--- src/rtl/pcie_dw_completer.sv ---
// pcie_dw_completer: BAR0 1-DW MRd32/MWr32 responder on the VC0 user interface.
// Ports: sys_clk_125/rst_n/dl_up, rx_* TLP in, tx_* CplD out, tx_ca_* credits,
//        bus/dev/func ID, *_processed_vc0 credit releases, nph_buf_status_vc0.
module pcie_dw_completer #(
  parameter int REG_AW = 4
) (
  input  logic        sys_clk_125,
  input  logic        rst_n,
  input  logic        dl_up,
  input  logic [15:0] rx_data_vc0,
  input  logic        rx_st_vc0,
  input  logic        rx_end_vc0,
  input  logic [6:0]  rx_bar_hit,
  output logic        tx_req_vc0,
  input  logic        tx_rdy_vc0,
  output logic [15:0] tx_data_vc0,
  output logic        tx_st_vc0,
  output logic        tx_end_vc0,
  output logic        tx_nlfy_vc0,
  input  logic [8:0]  tx_ca_cplh_vc0,
  input  logic [12:0] tx_ca_cpld_vc0,
  input  logic [7:0]  bus_num,
  input  logic [4:0]  dev_num,
  input  logic [2:0]  func_num,
  output logic        ph_processed_vc0,
  output logic        pd_processed_vc0,
  output logic        nph_processed_vc0,
  output logic        nph_buf_status_vc0
);

  localparam int NREG = 1 << REG_AW;

  typedef enum logic [1:0] {
    TX_IDLE,
    TX_REQ,
    TX_SEND
  } tx_state_e;

  // rx parser
  logic        in_pkt_q, in_pkt_d;
  logic [3:0]  wcnt_q, wcnt_d;
  logic [3:0]  widx;
  logic        bar0_q, bar0_d;
  logic [7:0]  ft_q, ft_d;
  logic [2:0]  tc_q, tc_d;
  logic [1:0]  attr_q, attr_d;
  logic [9:0]  len_q, len_d;
  logic [15:0] rid_q, rid_d;
  logic [7:0]  tag_q, tag_d;
  logic [13:0] alo_q, alo_d;
  logic [15:0] dhi_q, dhi_d;
  logic [15:0] dlo_q, dlo_d;

  logic rx_word;
  logic end_fire;
  logic mwr_any;
  logic mrd_any;
  logic hit1;
  logic wr_fire;
  logic rd_fire;
  logic disc_fire;
  logic [REG_AW-1:0] wr_idx;

  // pending non-posted slot
  logic              slot_q, slot_d;
  logic [15:0]       s_rid_q, s_rid_d;
  logic [7:0]        s_tag_q, s_tag_d;
  logic [2:0]        s_tc_q, s_tc_d;
  logic [1:0]        s_attr_q, s_attr_d;
  logic [4:0]        s_alo_q, s_alo_d;
  logic [REG_AW-1:0] s_ridx_q, s_ridx_d;

  // tx side
  tx_state_e   state_q, state_d;
  logic [2:0]  cnt_q, cnt_d;
  logic [31:0] rdata_q, rdata_d;
  logic [15:0] cpl_word;
  logic        tx_end_now;

  // register file
  logic [31:0] regs_q [NREG];
  logic [31:0] regs_d [NREG];

  // credit releases
  logic       pw_rel_q, pw_rel_d;
  logic [1:0] disc_cnt_q, disc_cnt_d;
  logic       disc_dec;

  logic unused_ok;
  assign unused_ok = ^{rx_bar_hit[6:1], alo_d[13:5]};

  // ---------------- rx parser ----------------
  always_comb begin
    widx    = rx_st_vc0 ? 4'd0 : wcnt_q;
    rx_word = dl_up & (rx_st_vc0 | in_pkt_q);
    bar0_d  = bar0_q;
    ft_d    = ft_q;
    tc_d    = tc_q;
    attr_d  = attr_q;
    len_d   = len_q;
    rid_d   = rid_q;
    tag_d   = tag_q;
    alo_d   = alo_q;
    dhi_d   = dhi_q;
    dlo_d   = dlo_q;
    if (rx_st_vc0) begin
      bar0_d = rx_bar_hit[0];
    end
    if (rx_word) begin
      case (widx)
        4'd0: begin
          ft_d = rx_data_vc0[15:8];
          tc_d = rx_data_vc0[6:4];
        end
        4'd1: begin
          attr_d = rx_data_vc0[13:12];
          len_d  = rx_data_vc0[9:0];
        end
        4'd2: rid_d = rx_data_vc0;
        4'd3: tag_d = rx_data_vc0[15:8];
        4'd5: alo_d = rx_data_vc0[15:2];
        4'd6: dhi_d = rx_data_vc0;
        4'd7: dlo_d = rx_data_vc0;
        default: ;
      endcase
    end

    in_pkt_d = in_pkt_q;
    wcnt_d   = wcnt_q;
    if (!dl_up) begin
      in_pkt_d = 1'b0;
      wcnt_d   = 4'd0;
    end else if (rx_word && rx_end_vc0) begin
      in_pkt_d = 1'b0;
    end else if (rx_st_vc0) begin
      in_pkt_d = 1'b1;
      wcnt_d   = 4'd1;
    end else if (in_pkt_q && wcnt_q != 4'hf) begin
      wcnt_d = wcnt_q + 4'd1;
    end
  end

  // decode on the last word, using the field values that include it
  always_comb begin
    end_fire  = rx_word & rx_end_vc0;
    mwr_any   = (ft_d == 8'h40) || (ft_d == 8'h60);
    mrd_any   = (ft_d == 8'h00) || (ft_d == 8'h20);
    hit1      = bar0_d && (len_d == 10'd1);
    wr_fire   = end_fire && (ft_d == 8'h40) && hit1;
    rd_fire   = end_fire && (ft_d == 8'h00) && hit1 && !slot_q;
    disc_fire = end_fire && mrd_any && !rd_fire;
    wr_idx    = alo_d[REG_AW-1:0];
  end

  always_comb begin
    regs_d = regs_q;
    if (wr_fire) begin
      regs_d[wr_idx] = {dhi_d, dlo_d};
    end
  end

  // ---------------- tx fsm ----------------
  assign tx_end_now = (state_q == TX_SEND) && (cnt_q == 3'd7);

  always_comb begin
    state_d  = state_q;
    cnt_d    = cnt_q;
    rdata_d  = rdata_q;
    slot_d   = slot_q;
    s_rid_d  = s_rid_q;
    s_tag_d  = s_tag_q;
    s_tc_d   = s_tc_q;
    s_attr_d = s_attr_q;
    s_alo_d  = s_alo_q;
    s_ridx_d = s_ridx_q;

    unique case (state_q)
      TX_IDLE: begin
        if (slot_q && tx_ca_cplh_vc0 != '0 && tx_ca_cpld_vc0 != '0) begin
          state_d = TX_REQ;
          // read before any same-edge write lands
          rdata_d = regs_q[s_ridx_q];
        end
      end
      TX_REQ: begin
        if (tx_rdy_vc0) begin
          state_d = TX_SEND;
          cnt_d   = 3'd0;
        end
      end
      TX_SEND: begin
        cnt_d = cnt_q + 3'd1;
        if (cnt_q == 3'd7) begin
          state_d = TX_IDLE;
          slot_d  = 1'b0;
        end
      end
      default: state_d = TX_IDLE;
    endcase

    if (rd_fire) begin
      slot_d   = 1'b1;
      s_rid_d  = rid_d;
      s_tag_d  = tag_d;
      s_tc_d   = tc_d;
      s_attr_d = attr_d;
      s_alo_d  = alo_d[4:0];
      s_ridx_d = alo_d[REG_AW-1:0];
    end

    if (!dl_up) begin
      state_d = TX_IDLE;
      cnt_d   = 3'd0;
      slot_d  = 1'b0;
    end
  end

  always_comb begin
    cpl_word = '0;
    unique case (cnt_q)
      3'd0: cpl_word = {8'h4A, 1'b0, s_tc_q, 4'h0};
      3'd1: cpl_word = {2'b00, s_attr_q, 2'b00, 10'd1};
      3'd2: cpl_word = {bus_num, dev_num, func_num};
      3'd3: cpl_word = {3'b000, 1'b0, 12'd4};
      3'd4: cpl_word = s_rid_q;
      3'd5: cpl_word = {s_tag_q, 1'b0, s_alo_q, 2'b00};
      3'd6: cpl_word = rdata_q[31:16];
      3'd7: cpl_word = rdata_q[15:0];
      default: cpl_word = '0;
    endcase
  end

  // ---------------- credit release ----------------
  // completion release owns the cycle; a queued discard release waits
  always_comb begin
    pw_rel_d   = end_fire && mwr_any;
    disc_dec   = (disc_cnt_q != 2'd0) && !tx_end_now;
    disc_cnt_d = disc_cnt_q + {1'b0, disc_fire} - {1'b0, disc_dec};
    if (!dl_up) begin
      pw_rel_d   = 1'b0;
      disc_cnt_d = 2'd0;
    end
  end

  // ---------------- outputs ----------------
  assign tx_req_vc0  = dl_up && (state_q == TX_REQ);
  assign tx_st_vc0   = dl_up && (state_q == TX_SEND) && (cnt_q == 3'd0);
  assign tx_end_vc0  = dl_up && tx_end_now;
  assign tx_data_vc0 = (dl_up && state_q == TX_SEND) ? cpl_word : 16'h0;
  assign tx_nlfy_vc0 = 1'b0;

  assign ph_processed_vc0   = dl_up && pw_rel_q;
  assign pd_processed_vc0   = dl_up && pw_rel_q;
  assign nph_processed_vc0  = dl_up && (tx_end_now || disc_cnt_q != 2'd0);
  assign nph_buf_status_vc0 = dl_up && slot_q && !tx_end_now;

  // ---------------- state ----------------
  always_ff @(posedge sys_clk_125 or negedge rst_n) begin
    if (!rst_n) begin
      in_pkt_q   <= 1'b0;
      wcnt_q     <= 4'd0;
      bar0_q     <= 1'b0;
      ft_q       <= 8'h0;
      tc_q       <= 3'd0;
      attr_q     <= 2'd0;
      len_q      <= 10'd0;
      rid_q      <= 16'h0;
      tag_q      <= 8'h0;
      alo_q      <= 14'h0;
      dhi_q      <= 16'h0;
      dlo_q      <= 16'h0;
      slot_q     <= 1'b0;
      s_rid_q    <= 16'h0;
      s_tag_q    <= 8'h0;
      s_tc_q     <= 3'd0;
      s_attr_q   <= 2'd0;
      s_alo_q    <= 5'd0;
      s_ridx_q   <= '0;
      state_q    <= TX_IDLE;
      cnt_q      <= 3'd0;
      rdata_q    <= 32'h0;
      pw_rel_q   <= 1'b0;
      disc_cnt_q <= 2'd0;
      for (int i = 0; i < NREG; i++) begin
        regs_q[i] <= 32'h0;
      end
    end else begin
      in_pkt_q   <= in_pkt_d;
      wcnt_q     <= wcnt_d;
      bar0_q     <= bar0_d;
      ft_q       <= ft_d;
      tc_q       <= tc_d;
      attr_q     <= attr_d;
      len_q      <= len_d;
      rid_q      <= rid_d;
      tag_q      <= tag_d;
      alo_q      <= alo_d;
      dhi_q      <= dhi_d;
      dlo_q      <= dlo_d;
      slot_q     <= slot_d;
      s_rid_q    <= s_rid_d;
      s_tag_q    <= s_tag_d;
      s_tc_q     <= s_tc_d;
      s_attr_q   <= s_attr_d;
      s_alo_q    <= s_alo_d;
      s_ridx_q   <= s_ridx_d;
      state_q    <= state_d;
      cnt_q      <= cnt_d;
      rdata_q    <= rdata_d;
      pw_rel_q   <= pw_rel_d;
      disc_cnt_q <= disc_cnt_d;
      regs_q     <= regs_d;
    end
  end

endmodule

--- config.mk ---
export PLATFORM = ihp-sg13g2
export DESIGN_NAME = pcie_dw_completer
export DESIGN_NICKNAME = d
export VERILOG_FILES = /design/src/rtl/pcie_dw_completer.sv
export SDC_FILE = /design/constraint.sdc
export NUM_CORES = 1
export LEC_CHECK = 0
export ABC_AREA = 1
export BUFFER_PORTS_ARGS = -buffer_cell sg13g2_buf_4
export CORE_MARGIN = 20
export CORE_UTILIZATION = 55
export DETAILED_ROUTE_END_ITERATION = 10
export GPL_ROUTABILITY_DRIVEN = 1
export MAX_ROUTING_LAYER = Metal4
export PLACE_DENSITY = 0.74
export SLEW_MARGIN = 20
export SYNTH_ARGS = -nofsm -noshare
export SYNTH_HDL_FRONTEND = slang
export SYNTH_SLANG_ARGS = --single-unit
--- constraint.sdc ---
create_clock -name sys_clk_125 -period 5.5 [get_ports sys_clk_125]
set_input_delay 0.275 -clock sys_clk_125 [delete_from_list [all_inputs] [get_ports sys_clk_125]]
set_output_delay 0.275 -clock sys_clk_125 [all_outputs]
set_load 0.005 [all_outputs]
==> results of run 1 <==
[report_power, final]
part           switching (mW)  internal, mW  total [mW]
combinational           0.305         0.133       0.439
clock                    1.54          2.99        4.53
sequential             0.0405          6.85        6.89
[state kept, by name, summed over array words and instances (netlist names), 3 cells and up]
register and flops:
alo_q 5, cnt_q 3, dhi_q 16, dlo_q 16, ft_q 8, len_q 10, rdata_q 32, regs_q 512
rid_q 16, s_alo_q 5, s_rid_q 16, s_tag_q 8, s_tc_q 3, tag_q 8, tc_q 3, wcnt_q 4
[per-layer routing]
layer,share of wire (%),up-vias,wire length (µm)
Metal5,0,-,0
Metal4,6.9,0,10900
Metal3,46,1644,72500
Metal2,47,15377,74500
Metal1,-,15488,-
[what timing repair did]
action                    CTS  global route
hold endpoints to repair    1             7
setup buffers               0             0
hold buffers                1             5
[worst max-delay path, stage by stage (launching register included)]
cell and delay [ps]:
dfrbpq_1 230, o21ai_1 300, nand3_1 280, buf_1 220, buf_1 170, nand2_2 40
o21ai_1 90, nor2_2 80, nand3_1 340, nor2_2 140, buf_1 180, buf_1 190
nand4_1 800, buf_4 340, buf_1 220, nand2_2 70, nand2_2 60
[final timing paths]
kind / end / depth (start not counted)
max: regs_q[208]$_DFFE_PN0P_ / 16
min: regs_q[266]$_DFFE_PN0P_ / 1
max reg2reg: regs_q[208]$_DFFE_PN0P_ / 16
min reg2reg: regs_q[441]$_DFFE_PN0P_ / 2
max in group asynchronous: rdata_q[19]$_DFFE_PN0P_ / 7
min in group sys_clk_125: len_q[4]$_DFF_PN0_ / 3
[cells in the final DEF (no fill, tap or decap), types with 113 or more instances in the layout]
cell,instances
inv_1,129
dfrbpq_1,677
o21ai_1,189
nand2b_1,116
nand4_1,531
a21oi_1,305
buf_16,113
nand2_2,610
nand2_1,702
buf_1,696
[area by class of cell]
type	count	area, µm²
clock buffer	114	5150
fill	6150	47500
inverter	136	778
multi-input combinational	2860	27400
sequential	677	33200
tie	1	7.26
timing repair buffer	788	6390
[logic make-up after synthesis]
| kind of cell | after synthesis | share of synthesized area [%] |
|---|---|---|
| buffers and inverters | 609 | 10.3 |
| AND/OR/NAND/NOR | 2182 | 30.5 |
| AO/OA/AOI/OAI | 648 | 9.28 |
| other | 1 | 0.0108 |
| multiplexers | 30 | 0.806 |
| flip-flops | 677 | 49.1 |
[stage by stage]
step | util (%) | worst slack [ps]
final | 60.5 | 1620
after detailed placement | 56.2 | 1740
after global routing | 60.5 | 1270
after CTS | 60.5 | 1730
after global placement | 56.2 | 1820
after floorplan | - | 3670
==> impl_metrics.env, run 1 <==
export IMPL_fp_coreArea_um2=120000
export IMPL_ys_ff_latch=677
export IMPL_fanout_violations=1
export IMPL_period_share_pct=70.5
export IMPL_path_max_fanout=8
export IMPL_drtAntennaViolNets=0
export IMPL_grt_util_metal2_pct=31.6
export IMPL_vias=32509
export IMPL_antenna_found_initial=0
export IMPL_detail_route_wl_per_cell_um=34.5
export IMPL_placed_area_um2=67600
export IMPL_final_cell_count_no_fill=4576
export IMPL_area_growth_pct=7.93
export IMPL_r2r_slack_ps=1620
export IMPL_outcome="finished with violations"
export IMPL_die_w_um=390
export IMPL_yosysTopAreaCell="dfrbpq_1"
export IMPL_viasPerCell=7.10
export IMPL_dieArea_um2=152000
export IMPL_ys_flop_type="dfrbpq_1"
export IMPL_skew_ps=36.9
export IMPL_r2r_start="wcnt_q[0]$_DFFE_PN0P_"
export IMPL_clkLatencyLatePin_ps=370
export IMPL_whs_ps=185
export IMPL_initial_core_util_pct=56.1
export IMPL_die_h_um=390
export IMPL_drc=0
export IMPL_cap_violations=0
export IMPL_hold_violations=0
export IMPL_top_usage_layer="Metal2"
export IMPL_powerDensity_nw_per_um2=163
export IMPL_first_pass_iters=5
export IMPL_num_io_pins=91
export IMPL_synth_most_common_cell="nand2_1"
export IMPL_setup_violations=0
export IMPL_place_gp_congestion=0.635
export IMPL_wl_um=158000
export IMPL_ys_warn_count=1
export IMPL_synth_top_area_share_pct=49.1
export IMPL_grt_setup_unrepaired="false"
export IMPL_grt_pass1_wl_um=237000
export IMPL_htree_levels=4
export IMPL_grt_max_degree=17
export IMPL_cts_sinks=677
export IMPL_grt_pass1_vias=31452
export IMPL_nets=4633
export IMPL_slew_viol_final=0
export IMPL_cts_inserted_buffers=102
export IMPL_worstSetupStartpoint="wcnt_q[0]$_DFFE_PN0P_"
export IMPL_hpwl_um=115000
export IMPL_taps=0
export IMPL_final_layout_size_suffix_gt1_share_pct=18.3
export IMPL_ys_types=34
export IMPL_cts_resized_gates=0
export IMPL_io_buffers=83
export IMPL_max_vdd_ir_drop_mv=4.51
export IMPL_synth_commonest_cells="nand2_1 (702), dfrbpq_1 (677), nand2_2 (610)"
export IMPL_crit_type="reg -> reg"
export IMPL_leakage_nw=3430
export IMPL_relSlewSlack_pct=59.4
export IMPL_seq_area_frac_synth_pct=49.1
export IMPL_setup_tns_ps=0
export IMPL_grt_use_metal3_pct=21.4
export IMPL_cp_end_kind="register"
export IMPL_period_needed_ps=3880
export IMPL_track_usage_pct=18.1
export IMPL_antennaDiodeCount=0
export IMPL_path_clk_slew_ps=30
export IMPL_cp_arrival_ps=4090
export IMPL_avgSynthCellArea_um2=16.3
export IMPL_root_buffer="buf_16"
export IMPL_grtUsagemetal4_pct=0.440
export IMPL_synth_nets=4214
export IMPL_startpoint_type="register"
export IMPL_grt_remaining_overflow=0
export IMPL_p_total_mw=11.9
export IMPL_violations="max-fanout violations"
export IMPL_synthCells=4147
export IMPL_hold_class="in -> async"
export IMPL_syn_cell_area_um2=67500
export IMPL_drt_first_iter_violations=2679
export IMPL_cts_buffer_depth=3
export IMPL_fmax_ghz=0.258
export IMPL_cts_tree="done"
export IMPL_worstPathRequired_ps=5720
export IMPL_tightest_slew_ps=1020
export IMPL_synth_area_top_cells="dfrbpq_1 (49%), nand2_2 (9.8%), nand4_1 (8.6%)"
export IMPL_rows=91
export IMPL_dpl_cell_count=4456
export IMPL_finalInstanceArea_um2=72900
(Power assumes the default switching activity.)
==> run 2, diff against run 1 <==
==> constraint.sdc (replaced) <==
create_clock -name sys_clk_125 -period 4.1 [get_ports sys_clk_125]
set_input_delay 0.205 -clock sys_clk_125 [delete_from_list [all_inputs] [get_ports sys_clk_125]]
set_output_delay 0.205 -clock sys_clk_125 [all_outputs]
set_load 0.005 [all_outputs]
==> run 2 against run 1 <==
The flow still finishes with violations (max-fanout violations). Combinational power up 35%. Core utilization is 0.18 points higher. Clock-buffer cell count did not move. Sequential cell count unchanged. Sequential power is 34% higher. Hold slack got worse by 98 ps. Non-clock buffer count is 22 higher. Critical path depth is 2 lower. Power rose by 34%.
==> impl_metrics.env, run 2 (synthesized netlist as in run 1, its figures left out) <==
export IMPL_outcome="finished with violations"
export IMPL_violations="max-fanout violations"
export IMPL_grt_max_degree=17
export IMPL_num_io_pins=91
export IMPL_cts_hold_buf=4
export IMPL_crit_buf_inv=4
export IMPL_first_pass_iters=7
export IMPL_cp_end_kind="register"
export IMPL_dieArea_um2=152000
export IMPL_slew_viol_final=0
export IMPL_switching_power_mw=2.51
export IMPL_post_cts_repair_setup_buffers=0
export IMPL_reg2reg_to="regs_q[256]$_DFFE_PN0P_"
export IMPL_biggestRegsByFlops="regs_q x512, rdata_q x32"
export IMPL_hold_violations=0
export IMPL_cts_buffer_depth=3
export IMPL_setup_violations=0
export IMPL_hold_class="in -> reg"
export IMPL_die_w_um=390
export IMPL_cts_resized_gates=0
export IMPL_nets=4655
export IMPL_cts_sinks=677
export IMPL_largest_register_ffs=512
export IMPL_crit_type="reg -> reg"
export IMPL_place_gp_congestion=0.635
export IMPL_metal4_length_um=10600
export IMPL_startpoint_type="register"
export IMPL_final_layout_size_suffix_gt1_share_pct=18.8
export IMPL_topRoutingLayerUsed="Metal4"
export IMPL_detail_route_wl_per_cell_um=34.4
export IMPL_r2r_cells=14
export IMPL_n_fill_cell=6111
export IMPL_worstPathRequired_ps=4320
export IMPL_clockPowerShare_pct=38.1
export IMPL_wl_metal2_um=75300
export IMPL_path_clk_slew_ps=30
export IMPL_drc=0
export IMPL_grt_pass1_wl_um=236000
export IMPL_root_buffer="buf_16"
export IMPL_max_stage_delay_ps=940
export IMPL_antennaDiodeCount=0
export IMPL_comb_power_share_pct=3.7
export IMPL_viasPerCell=7.14
export IMPL_r2r_start="wcnt_q[0]$_DFFE_PN0P_"
export IMPL_cpMostUsedCell="buf_1"
export IMPL_drt_first_iter_violations=2594
export IMPL_drtAntennaViolNets=0
export IMPL_die_h_um=390
export IMPL_cts_tree="done"
export IMPL_grt_pass1_vias=31550
export IMPL_layout_common_cells="nand2_1 (702), buf_1 (691), dfrbpq_1 (677)"
export IMPL_powerDensity_nw_per_um2=218
export IMPL_fanout_violations=1
export IMPL_period_share_pct=86.4
export IMPL_path_max_fanout=8
export IMPL_grt_remaining_overflow=0
export IMPL_min_from="rx_data_vc0[0]"
export IMPL_cap_violations=0
export IMPL_whs_ps=87.7
export IMPL_vias=32807
export IMPL_clkLatencyLatePin_ps=350
export IMPL_track_usage_pct=18.0
export IMPL_whs_endpoint="len_q[0]$_DFF_PN0_"
export IMPL_taps=0
export IMPL_top_register="regs_q"
export IMPL_power_frac_seq_pct=58.2
export IMPL_tightest_slew_ps=1160
export IMPL_switching_share_pct=15.8
export IMPL_r2r_slack_ps=560
export IMPL_intPower_mw=13.4
export IMPL_wl_um=158000
export IMPL_cp_arrival_ps=3770
export IMPL_route_metal3_wl_um=72300
export IMPL_setup_tns_ps=0
export IMPL_initial_core_util_pct=56.1
export IMPL_hold_depth=3
export IMPL_fmax_ghz=0.282
export IMPL_htree_levels=4
export IMPL_area_growth_pct=8.26
export IMPL_antenna_found_initial=0
export IMPL_max_vdd_ir_drop_mv=15.7
export IMPL_leakage_nw=3420
export IMPL_cp_top_family="simple AND/OR/NAND/NOR gates"
export IMPL_worstPathCellList="o21ai_1, nand3_1, buf_1, nand2_2, o21ai_1, nor2_2, nand3_1, nor2_2, buf_1, buf_1, nand4_1, buf_2, nand2_1, nand2_1"
export IMPL_relSlewSlack_pct=53.6
export IMPL_hpwl_um=115000
export IMPL_fp_coreArea_um2=120000
export IMPL_io_buffers=83
export IMPL_slowest_stage="nand4_1"
export IMPL_period_needed_ps=3540
export IMPL_grt_setup_unrepaired="false"
export IMPL_cts_inserted_buffers=102
export IMPL_layout_commonest_cell="nand2_1"
export IMPL_skew_ps=12.8
export IMPL_rows=91
[run 2: how the worst max path moves through the flow]
stage	startpoint	slack [ps]	end	cells after the start
final	wcnt_q[0]$_DFFE_PN0P_	560	regs_q[256]$_DFFE_PN0P_	14
after global routing	wcnt_q[0]$_DFFE_PN0P_	370	regs_q[287]$_DFFE_PN0P_	14
after CTS	wcnt_q[0]$_DFFE_PN0P_	680	regs_q[287]$_DFFE_PN0P_	14
after detailed placement	rx_st_vc0	690	regs_q[256]$_DFFE_PN0P_	16
after global placement	rx_st_vc0	770	regs_q[287]$_DFFE_PN0P_	16
after floorplan	wcnt_q[1]$_DFFE_PN0P_	2340	regs_q[232]$_DFFE_PN0P_	19
[run 2: power by group through the flow]
stage / clock network [mW] / registers, mW / logic [mW]
finish: 6.05 / 9.25 / 0.594
global route: 6.26 / 9.26 / 0.645
CTS: 6.03 / 9.25 / 0.583
detailed placement: 0 / 9.32 / 0.569
global placement: 0 / 9.32 / 0.554
floorplan: 0 / 9.30 / 0.329
[run 2: area by class of cell]
| type | count | area (µm²) | area share (%) |
|---|---|---|---|
| Sequential cell | 677 | 33200 | 45.4 |
| Tie cell | 1 | 7.26 | 0.00993 |
| Clock buffer | 114 | 5150 | 7.05 |
| Multi-Input combinational cell | 2860 | 27400 | 37.4 |
| Timing Repair Buffer | 810 | 6610 | 9.04 |
| Inverter | 136 | 778 | 1.07 |
[run 2: layer usage]
layer	global-route usage (%)	vias to the layer above
Metal4	0.604	0
Metal3	21.3	1572
Metal5	-	-
Metal1	-	15542
Metal2	31.4	15693
[run 2: through the flow]
stage                     setup slack (ps)  area (µm²)  power [mW]  util, %  instances
after global routing                   367       73100        16.2     60.7       4598
after CTS                              677       73100        15.9     60.7       4598
final                                  558       73100        15.9     60.7       4598
after detailed placement               687       67900        9.89     56.4       4480
after global placement                 768       67900        9.87     56.4       4480
after floorplan                       2340       67500        9.63        -       4147
[run 2: worst min-delay path, cell delays in order]
cell     delay (ps)
buf_4            70
nand3_1          40
nand2_1          70
==> run 3, diff against run 2 <==
--- a/config.mk
+++ b/config.mk
@@ -13,6 +13,7 @@
 export GPL_ROUTABILITY_DRIVEN = 1
 export MAX_ROUTING_LAYER = Metal4
 export PLACE_DENSITY = 0.74
+export RECOVER_POWER = 50
 export SLEW_MARGIN = 20
 export SYNTH_ARGS = -nofsm -noshare
 export SYNTH_HDL_FRONTEND = slang
==> run 3 against run 2 <==
The run still ends with max-fanout violations unresolved. Sequential cell count stayed put. Register-to-register slack got worse by 98 ps. Combinational power hardly changed. Routed wire length about the same. Via count is essentially flat. Core utilization decreased by 0.056 points. Die area did not move. First-iteration DRC count grew 1.7%. Sequential power about the same. Global-route usage stayed put. Critical endpoint unchanged. Largest cell class unchanged.
==> impl_metrics.env, run 3 (synthesized netlist as in run 1, its figures left out) <==
export IMPL_worstPathRequired_ps=4320
export IMPL_cts_tree="done"
export IMPL_initial_core_util_pct=56.1
export IMPL_top_register="regs_q"
export IMPL_first_pass_iters=5
export IMPL_whs_ps=86.7
export IMPL_cts_sinks=677
export IMPL_rows=91
export IMPL_grt_remaining_overflow=0
export IMPL_outcome="finished with violations"
export IMPL_area_growth_pct=8.16
export IMPL_final_layout_size_suffix_gt1_share_pct=18.5
export IMPL_period_share_pct=92.9
export IMPL_drtAntennaViolNets=0
export IMPL_fmax_ghz=0.263
export IMPL_crit_type="in -> reg"
export IMPL_place_gp_congestion=0.635
export IMPL_fanout_violations=1
export IMPL_post_cts_repair_setup_buffers=0
export IMPL_clkLatencyLatePin_ps=350
export IMPL_wl_um=158000
export IMPL_tightest_slew_ps=1140
export IMPL_io_buffers=83
export IMPL_powerDensity_nw_per_um2=218
export IMPL_htree_levels=4
export IMPL_period_needed_ps=3810
export IMPL_cts_inserted_buffers=102
export IMPL_reg2reg_to="regs_q[256]$_DFFE_PN0P_"
export IMPL_antenna_found_initial=0
export IMPL_leakage_nw=3430
export IMPL_hold_class="in -> reg"
export IMPL_vias=32839
export IMPL_r2r_slack_ps=460
export IMPL_r2r_start="in_pkt_q$_DFFE_PN0P_"
export IMPL_largest_register_ffs=512
export IMPL_max_vdd_ir_drop_mv=15.7
export IMPL_track_usage_pct=18.0
export IMPL_slew_viol_final=0
export IMPL_layout_common_cells="nand2_1 (706), buf_1 (694), dfrbpq_1 (677)"
export IMPL_layout_commonest_cell="nand2_1"
export IMPL_num_io_pins=91
export IMPL_setup_violations=0
export IMPL_wl_metal2_um=75400
export IMPL_dieArea_um2=152000
export IMPL_worstSetupStartpoint="dl_up"
export IMPL_topRoutingLayerUsed="Metal4"
export IMPL_drc=0
export IMPL_cts_buffer_depth=3
export IMPL_path_max_fanout=8
export IMPL_root_buffer="buf_16"
export IMPL_relSlewSlack_pct=54.6
export IMPL_antennaDiodeCount=0
export IMPL_fp_coreArea_um2=120000
export IMPL_cap_violations=0
export IMPL_grt_pass1_vias=31550
export IMPL_grt_max_degree=17
export IMPL_die_h_um=390
export IMPL_cts_resized_gates=0
export IMPL_r2r_cells=15
export IMPL_violations="max-fanout violations"
export IMPL_biggestRegsByFlops="regs_q x512, rdata_q x32"
export IMPL_path_clk_slew_ps=30
export IMPL_worstSetupEndpoint="regs_q[256]$_DFFE_PN0P_"
export IMPL_metal4_length_um=10600
export IMPL_viasPerCell=7.14
export IMPL_cp_arrival_ps=4030
export IMPL_route_metal3_wl_um=72400
export IMPL_hold_violations=0
export IMPL_cp_end_kind="register"
export IMPL_setup_tns_ps=0
export IMPL_n_fill_cell=6120
export IMPL_cts_hold_buf=4
export IMPL_skew_ps=11.7
export IMPL_startpoint_type="input pin"
export IMPL_grt_pass1_wl_um=236000
export IMPL_die_w_um=390
export IMPL_taps=0
export IMPL_nets=4655
export IMPL_grt_setup_unrepaired="false"
export IMPL_hpwl_um=115000
export IMPL_drt_first_iter_violations=2638
export IMPL_detail_route_wl_per_cell_um=34.4
run 3: changes by cell type in the layout (fill, tap and decap cells not counted), sizes merged:
cell,previous run,this run
buf,920,918
dlygate4sd2,0,2
run 3: per-stage QoR:
step | cell area [µm²] | worst slack, ps | cells | util (%) | power (mW)
6_report | 73000 | 292 | 4598 | 60.7 | 15.9
5_1_grt | 73000 | 278 | 4598 | 60.7 | 16.2
2_1_floorplan | 67500 | 2340 | 4147 | - | 9.63
3_5_place_dp | 67900 | 687 | 4480 | 56.4 | 9.89
4_1_cts | 73100 | 677 | 4598 | 60.7 | 15.9
3_3_place_gp | 67900 | 768 | 4480 | 56.4 | 9.87
run 3: power by group:
| group | internal, mW | switching [mW] |
|---|---|---|
| logic | 0.175 | 0.416 |
| clock network | 4.01 | 2.04 |
| registers | 9.19 | 0.0558 |
| total | 13.4 | 2.51 |
run 3: worst min path at each step:
stage	slack (ps)	from	cells after the start	end
5_1_grt	3	rx_data_vc0[0]	3	len_q[0]$_DFF_PN0_
3_5_place_dp	280	regs_q[116]$_DFFE_PN0P_	2	regs_q[116]$_DFFE_PN0P_
2_1_floorplan	260	rx_end_vc0	1	in_pkt_q$_DFFE_PN0P_
6_report	90	rx_data_vc0[0]	3	len_q[0]$_DFF_PN0_
3_3_place_gp	280	regs_q[212]$_DFFE_PN0P_	2	regs_q[212]$_DFFE_PN0P_
4_1_cts	2	rx_data_vc0[0]	3	len_q[0]$_DFF_PN0_
run 3: final cells by class:
cell class	count	area [µm²]	area share, %
Sequential cell	677	33200	45.4
Multi-Input combinational cell	2860	27300	37.4
Timing Repair Buffer	810	6590	9.03
Clock buffer	114	5150	7.05
Inverter	136	766	1.05
Tie cell	1	7.26	0.00994
run 3: per-layer routing:
metal | track usage, % | vias up
Metal1 | - | 15528
Metal2 | 31.4 | 15758
Metal3 | 21.3 | 1553
Metal4 | 0.604 | 0
Metal5 | - | -
run 3: worst max-delay path: stages:
cell and delay (ps):
dlygate4sd3_1 340, buf_1 180, nand2_1 140, nor4_1 370
nand2_1 240, buf_1 200, nor2_1 90, a21oi_1 90
nor2_1 150, buf_1 250, buf_1 270, nand4_1 970
buf_2 390, nand2_1 70, nand2_1 60
